===== config.mk =====
export PLATFORM = asap7
export DESIGN_NAME = seq_divider_4bit
export DESIGN_NICKNAME = d
export VERILOG_FILES = /design/src/rtl/seq_divider_4bit_pkg.sv /design/src/rtl/seq_divider_4bit_step.sv /design/src/rtl/seq_divider_4bit.sv
export SDC_FILE = /design/constraint.sdc
export NUM_CORES = 1
export LEC_CHECK = 0
export ABC_CLOCK_PERIOD_IN_PS = 310
export BUFFER_PORTS_ARGS = -buffer_cell BUFx2_ASAP7_75t_R
export CAP_MARGIN = 20
export CORE_MARGIN = 3
export CORE_UTILIZATION = 28
export CORNER = TC
export DETAILED_ROUTE_END_ITERATION = 10
export PLACE_DENSITY_LB_ADDON = 0.3
export SLEW_MARGIN = 20
export SYNTH_ARGS = -nofsm -noshare
export SYNTH_HDL_FRONTEND = slang
export SYNTH_SLANG_ARGS = --single-unit

===== constraint.sdc =====
# times in ps, capacitances in fF
create_clock -name clk -period 310 [get_ports clk]
set_input_delay 31 -clock clk [delete_from_list [all_inputs] [get_ports clk]]
set_output_delay 31 -clock clk [all_outputs]
set_load 0.5 [all_outputs]

===== src/rtl/seq_divider_4bit_pkg.sv =====
// Shared definitions for the sequential divider: FSM states, the quotient
// reported for a zero divisor, and the 7-segment encoder used by both displays.
package seq_divider_4bit_pkg;

    typedef enum logic [1:0] {
        IDLE = 2'd0,
        RUN  = 2'd1,
        DONE = 2'd2
    } state_t;

    localparam logic [3:0] DIV0_QUOTIENT = 4'hF;

    // Active-high segments, bit order {g,f,e,d,c,b,a}.
    function automatic logic [6:0] bin7seg(input logic [3:0] i_val);
        logic [6:0] v_seg;
        v_seg = '0;
        unique case (i_val)
            4'h0: v_seg = 7'h3F;
            4'h1: v_seg = 7'h06;
            4'h2: v_seg = 7'h5B;
            4'h3: v_seg = 7'h4F;
            4'h4: v_seg = 7'h66;
            4'h5: v_seg = 7'h6D;
            4'h6: v_seg = 7'h7D;
            4'h7: v_seg = 7'h07;
            4'h8: v_seg = 7'h7F;
            4'h9: v_seg = 7'h6F;
            4'hA: v_seg = 7'h77;
            4'hB: v_seg = 7'h7C;
            4'hC: v_seg = 7'h39;
            4'hD: v_seg = 7'h5E;
            4'hE: v_seg = 7'h79;
            4'hF: v_seg = 7'h71;
        endcase
        return v_seg;
    endfunction

endpackage


===== src/rtl/seq_divider_4bit_step.sv =====
// One restoring-division step: shift in the next dividend bit, trial-subtract
// the divisor and keep the difference only when it does not borrow.
module div_step #(
    parameter int unsigned W = 4
) (
    input  logic [W-1:0] i_rem,
    input  logic         i_q_msb,
    input  logic [W-1:0] i_divisor,
    output logic [W-1:0] o_rem,
    output logic         o_q_bit
);

    logic [W:0] w_shift;
    logic [W:0] w_diff;

    always_comb begin
        w_shift = {i_rem, i_q_msb};
        w_diff  = w_shift - {1'b0, i_divisor};
        // Restored remainder is always below the divisor, so W bits suffice.
        if (!w_diff[W]) begin
            o_rem   = w_diff[W-1:0];
            o_q_bit = 1'b1;
        end else begin
            o_rem   = w_shift[W-1:0];
            o_q_bit = 1'b0;
        end
    end

endmodule


===== src/rtl/seq_divider_4bit.sv =====
// Sequential unsigned restoring divider producing one quotient bit per clock,
// with 7-segment views of quotient/remainder and an LED echo of the operands.
module seq_divider_4bit
    import seq_divider_4bit_pkg::*;
#(
    parameter int unsigned W = 4
) (
    input  logic         clk,
    input  logic         rst_n,
    input  logic         start,
    input  logic [W-1:0] a,
    input  logic [W-1:0] b,
    output logic [W-1:0] quotient,
    output logic [W-1:0] remainder,
    output logic         busy,
    output logic         done,
    output logic         div_by_zero,
    output logic [6:0]   seg_out1,
    output logic [6:0]   seg_out2,
    output logic [7:0]   led
);

    localparam int unsigned CW = (W > 1) ? $clog2(W) : 1;

    state_t         r_state;
    state_t         w_next_state;
    logic [W-1:0]   r_q;
    logic [W-1:0]   r_div;
    logic [W-1:0]   r_rem;
    logic [CW-1:0]  r_cnt;
    logic [W-1:0]   w_rem_next;
    logic           w_q_bit;
    logic           w_accept;
    logic           w_load;
    logic           w_div0;
    logic           w_last;

    div_step #(.W(W)) u_step (
        .i_rem     (r_rem),
        .i_q_msb   (r_q[W-1]),
        .i_divisor (r_div),
        .o_rem     (w_rem_next),
        .o_q_bit   (w_q_bit)
    );

    always_ff @(posedge clk or negedge rst_n) begin
        if (!rst_n) r_state <= IDLE;
        else        r_state <= w_next_state;
    end

    always_comb begin
        w_next_state = IDLE;
        unique case (r_state)
            IDLE, DONE: begin
                if (start) w_next_state = (b == '0) ? DONE : RUN;
                else       w_next_state = IDLE;
            end
            RUN:     w_next_state = (r_cnt == CW'(W - 1)) ? DONE : RUN;
            default: w_next_state = IDLE;
        endcase
    end

    always_comb begin
        busy     = (r_state == RUN);
        done     = (r_state == DONE);
        w_accept = start && (r_state == IDLE || r_state == DONE);
        w_load   = w_accept && (b != '0);
        w_div0   = w_accept && (b == '0);
        w_last   = (r_state == RUN) && (r_cnt == CW'(W - 1));
    end

    // Results are written on the edge that enters DONE so they are valid with done.
    always_ff @(posedge clk or negedge rst_n) begin
        if (!rst_n) begin
            r_q         <= '0;
            r_div       <= '0;
            r_rem       <= '0;
            r_cnt       <= '0;
            quotient    <= '0;
            remainder   <= '0;
            div_by_zero <= 1'b0;
        end else if (w_load) begin
            r_q         <= a;
            r_div       <= b;
            r_rem       <= '0;
            r_cnt       <= '0;
            div_by_zero <= 1'b0;
        end else if (w_div0) begin
            quotient    <= W'(DIV0_QUOTIENT);
            remainder   <= a;
            div_by_zero <= 1'b1;
        end else if (r_state == RUN) begin
            r_q   <= {r_q[W-2:0], w_q_bit};
            r_rem <= w_rem_next;
            r_cnt <= r_cnt + 1'b1;
            if (w_last) begin
                quotient  <= {r_q[W-2:0], w_q_bit};
                remainder <= w_rem_next;
            end
        end
    end

    assign seg_out1 = bin7seg(quotient[3:0]);
    assign seg_out2 = bin7seg(remainder[3:0]);
    assign led      = {b[3:0], a[3:0]};

endmodule


* Word level (Yosys, flattened, before mapping)
Memories as Yosys holds them, arrays and structs flattened.
Index checks and enable logic that the tools add are counted.
** Cells by class
- Add/subtract/negate cells :: 2
- Mux-type cells :: 23
- Reduce and logical (&&, ||, !) cells :: 15
- Bitwise logic cells :: 1
- Equality and inequality tests :: 4
** Operators with widths (number)
- 2-to-1 mux 4 bit :: 13
- 2-to-1 mux 2 bit :: 6
- nonzero test 2 bit :: 4
- subtractor 5 x 4 -> 5 bit :: 1
- == test 2 bit (second input constant) :: 2
- logical AND 1 bit :: 4
- logical NOT 4 bit :: 1
- case mux 2 bit (2 select lines) :: 1
- nonzero test 4 bit :: 1
- 2-to-1 mux 1 bit :: 3
- AND reduction 3 bit :: 1
- adder 2 x 1 -> 2 bit (second input constant) :: 1
- == test 2 x 1 -> 1 bit (second input constant) :: 1
- logical NOT 2 bit :: 1
- != test 2 bit (second input constant) :: 1
- AND reduction 2 bit :: 1
- OR reduction 2 bit :: 1
- logical OR 1 bit :: 1
- NOT 1 bit :: 1
** Storage, ports and cells
- Word-level logic and storage cells :: 55
- ROM bits :: 224
- Memories kept :: 2
- Output and inout port bits :: 33
- Bits of input ports :: 11
- Register bits :: 25
** Memories
- (no name shown) :: words 16, bits a word 7, read ports 1, clocked after memory_dff 0, wr ports 0, RTL line seq_divider_4bit_pkg.sv:17 : unique case (i_val)
- (no name shown) :: words 16, bits a word 7, read ports 1, clocked after memory_dff 0, wr ports 0, RTL line seq_divider_4bit_pkg.sv:17

* Depth between registers and ports, before layout
- Depth in word-level cells :: 6
- Depth in mapped cells :: 8
- Mapped depth without buffers :: 8

* By module
Synthesis repeated with hierarchy kept, for this count alone.
** Second synthesis, totals
- Cells, all modules :: 233
- Area, all modules :: 28.796 µm²
** By module, submodules not included
- seq_divider_4bit :: area an instance 25.617 µm², seq. area each 9.477 µm², instances 1, cells each 201
- div_step :: area an instance 3.178 µm², seq. area each 0.000 µm², instances 1, cells each 32

* Worst setup path before layout
OpenSTA, ideal clock, no wires.
- Path type :: reg-to-reg
- From :: register r_q[3]
- To :: register remainder[3]
- Stages on the path, launching flop included :: 9
- Path buffers :: 0
- Required time :: 289.4 ps
- Library setup time :: 20.6 ps
- Arrival time :: 277.1 ps
- Path slack :: 12.3 ps
- Clock period less this slack :: 297.7 ps
- Cell sequence :: DFFASRHQNx1 INVx1 NOR2x1 FAx1 FAx1 XOR2x2 AO21x1 XNOR2x1 AO221x2
** On the way
- Cells in the longest elaborated chain, start to end :: 5
** RTL lines
- from (decl) :: RTL line seq_divider_4bit.sv:27 : logic [W-1:0] r_q;
- from (signal assigned) :: RTL line seq_divider_4bit.sv:93 : r_q <= {r_q[W-2:0], w_q_bit};
- subtractor 5 x 4 -> 5 bit :: RTL line seq_divider_4bit_step.sv:18 : w_diff = w_shift - {1'b0, i_divisor};
- 2-to-1 mux 4 bit :: RTL line seq_divider_4bit_step.sv:20 : if (!w_diff[W]) begin
- 2-to-1 mux 4 bit :: RTL line seq_divider_4bit.sv:96 : if (w_last) begin
- 2-to-1 mux 4 bit :: RTL line seq_divider_4bit.sv:92 : end else if (r_state == RUN) begin
- 2-to-1 mux 4 bit :: RTL line seq_divider_4bit.sv:88 : end else if (w_div0) begin
- to (signal assigned) :: RTL line seq_divider_4bit.sv:98 : remainder <= w_rem_next;
- to (decl) :: RTL line seq_divider_4bit.sv:14 : output logic [W-1:0] remainder,
Every way passes these cells. The select of a mux whose other input is x is not followed.
A chain may end at the register's enable or synchronous reset.

* Worst setup path in the final report
- From :: register quotient[3]
- To :: output seg_out1[1]
** On the way
- Cells in the longest elaborated chain, start to end :: 1
** RTL lines
- from (decl) :: RTL line seq_divider_4bit.sv:13 : output logic [W-1:0] quotient,
- from (signal assigned) :: RTL line seq_divider_4bit.sv:89 : quotient <= W'(DIV0_QUOTIENT);
- from (signal assigned) :: RTL line seq_divider_4bit.sv:97 : quotient <= {r_q[W-2:0], w_q_bit};
- memory read (16 x 7 bit)
- to (decl) :: RTL line seq_divider_4bit.sv:18 : output logic [6:0] seg_out1,
Every way passes these cells.

==> impl_metrics.yaml <==
worst_setup_path:
  critPathSlowestCell: "DFFASRHQNx1"
  crit_path_max_incr_delay_ps: 81
  critPathMaxFanout: 4
  crit_type: "flip-flop to output pin"
  r2r-start: "r_rem[0]$_DFFE_PN0P_"
  critPathTopFamily: "flip-flops"
  end_kind: "output pin"
  crit_path_start: "quotient[3]$_DFFE_PN0P_"
  path_cells: "BUFx3 > BUFx6f > AND2x4 > XNOR2x2 > OA21x2 > BUFx3"
  start_kind: "flip-flop"
  cp.arrival_ps: 273
  required_ps: 279
  cp_num_buf_inv: 3
  crit_top_cell: "BUFx3"
outcome:
  status: "finished clean"
layout:
  mostFrequentLayoutCells: "BUFx2 (52), AO21x1 (25), DFFASRHQNx1 (25), TIEHIx1 (25)"
  design_area_um2: 33.4
  register_area_um2: 9.48
  layout-drive-gt1-share_pct: 42.9
  final_common_cell: "BUFx2"
  area_growth_pct: 28.8
  multi_input_area_um2: 13.9
  nets: 294
  fill_cells: 475
  antennaDiodeCount: 0
  final_cell_count_no_fill: 348
placement:
  dp.cells: 326
  place_ws_ps: 16.0
  dp_hpwl_um: 500
  gp_congestion: 0.508
  dpl_cell_area_um2: 31.4
  io_buffers: 43
power_and_ir_drop:
  power.leakage_nw: 22.8
  power-per-cell-area_nw_per_um2: 25700
  max-vdd-ir-drop_uv: 6820
  power_uw: 859
clock_tree:
  clkTransAtPathRegs_ps: 48
  numCtsBuffers: 3
  clockBufferDepth: 2
  cts-htree-levels: 1
  root_buffer: "BUFx2"
  clock_latency_ps: 52
  cts_tree: "built"
  cts.sinks: 25
floorplanning:
  coreArea_um2: 87.7
  die_area_um2: 244
  start_util_pct: 29.6
  die_w_um: 15.6
  ios: 44
  core.rowCount: 34
  die_y_um: 15.6
global_route:
  busiest_layer: "M2"
  grt_overflow: 0
  grt_pass1_wl_um: 945
  m3_usage_pct: 5.52
  m2_usage_pct: 6.17
  grt_pass1_vias: 1791
  grtUsagem4_pct: 2.08
  track_usage_pct: 2.96
  grt_max_degree: 26
timing:
  slew_violations: 0
  max_slew_margin_pct: 65.7
  fmax_mhz: 3290
  hold_viol_final: 0
  worst_pin_slew_ps: 110
  clock_skew_ps: 6.45
  tns_ps: 0
  fin_crit_sh_pct: 98.0
  worst_slack_ps: 6.14
  grt_setup_unrepaired: "true"
  min_period_ps: 304
  setup_violations: 0
drt:
  vias_per_cell: 5.88
  postRouteAntennaNets: 0
  routed_wirelength_um: 628
  drt-pass1-iter-count: 3
  drc: 0
  vias: 2047
  wire_per_inst_um: 1.80
  drtIter0Drc: 43
synth:
  synth_ff_type: "DFFASRHQNx1"
  synth.avg_cell_area_um2: 0.128
  syn_inst: 202
  postSynth.asyncResetShare_pct: 100
  ys_seq_elements: 25
  ys_seq_area_share_pct: 36.5
  ys_types: 32
  ys_warn_count: 1
  syn_area_um2: 25.9
job:
  drv_cap: 0
hold_path:
  hold_path_class: "input port to async pin"
## Yosys cell counts, types with 2 or more instances
cell | instances | share of area [%]
AO221x2 | 3 | 1.9
FAx1 | 2 | 1.6
INVx2 | 3 | 0.67
NAND2x1 | 7 | 2.4
AOI22x1 | 3 | 1.7
AND3x1 | 11 | 3.7
DFFASRHQNx1 | 25 | 37
AO32x1 | 3 | 1.3
OR4x1 | 4 | 1.6
BUFx2 | 19 | 5.3
AND2x2 | 4 | 1.3
OA211x2 | 2 | 0.90
AO21x1 | 25 | 8.4
AOI21x1 | 7 | 3.1
INVx1 | 21 | 3.5
OR2x2 | 4 | 1.3
OR3x1 | 10 | 3.4
OA21x2 | 17 | 6.7
XNOR2x1 | 2 | 1.3
OAI21x1 | 5 | 2.2
OA22x2 | 2 | 1.1
XNOR2x2 | 4 | 2.5
NOR2x1 | 10 | 3.4
## stage by stage
stage | hold slack (ps) | util [%]
after detailed placement | 53.0 | 35.8
after global placement | 52.2 | 35.8
final | 1.02 | 38.1
after floorplan | 9.84 | -
after global routing | 1.87 | 38.1
after CTS | 2.63 | 37.1
## registers in the layout (all words and copies together), names as in the netlist
signal	count
r_q	4
r_state	2
r_div	4
quotient	4
remainder	4
r_rem	4
r_cnt	2
div_by_zero	1
## cell type report
| class | count | share of cell area, % |
|---|---|---|
| inverters | 25 | 3.58 |
| clock buffers | 3 | 0.655 |
| flip-flops and latches | 25 | 28.4 |
| tie cells | 25 | 3.27 |
| clock inverters | 1 | 0.262 |
| multi-input cells | 131 | 41.6 |
| repair buffers | 70 | 16.4 |
| well taps | 68 | 5.94 |
## path summary, 6_finish.rpt
check | end | slack [ps] | cells past startpoint
setup / recovery | seg_out1[1] | 6 | 6
hold / removal | r_state[0]$_DFF_PN0_ | 1 | 2
setup reg to reg | remainder[3]$_DFFE_PN0P_ | 12 | 6
hold reg to reg | quotient[3]$_DFFE_PN0P_ | 55 | 1
max in group asynchronous | r_rem[2]$_DFFE_PN0P_ | 277 | 2
min in group clk | remainder[0]$_DFFE_PN0P_ | 4 | 2
## kinds of logic (layout without fill, tap and decap cells)
logic type                 count (synthesis)  count (layout)  share of synthesized area, %
and+or+nand+nor                           52              52                          18.0
xor gates and xnor gates                   7               7                          4.44
AOI/OAI and AO/OA                         68              68                          27.9
DFF                                       25              25                          36.5
buffers and inverters                     45              99                          10.2
other                                      1              25                         0.169
adders and majority gates                  4               4                          2.64
## layer usage
metal | vias to the layer above | wire length [um]
M3 | 102 | 288
M6 | 0 | 0
M7 | - | 0
M1 | 803 | -
M5 | 2 | 20
M2 | 1115 | 229
M4 | 25 | 89
## timing repair
action,in CTS,in global routing
hold buffers,8,0
endpoints found under the setup margin,3,2
setup buffers,3,7
hold endpoints to repair,32,0
pin swaps,0,5
resized for setup,0,6
## report_power, final
part	internal [mW]	total (mW)	switching [mW]
registers	0.162	0.207	0.0453
clock network	0.0117	0.0428	0.0311
logic	0.331	0.609	0.278
total	0.505	0.859	0.354
No activity file was read; power rests on OpenSTA's default activity.
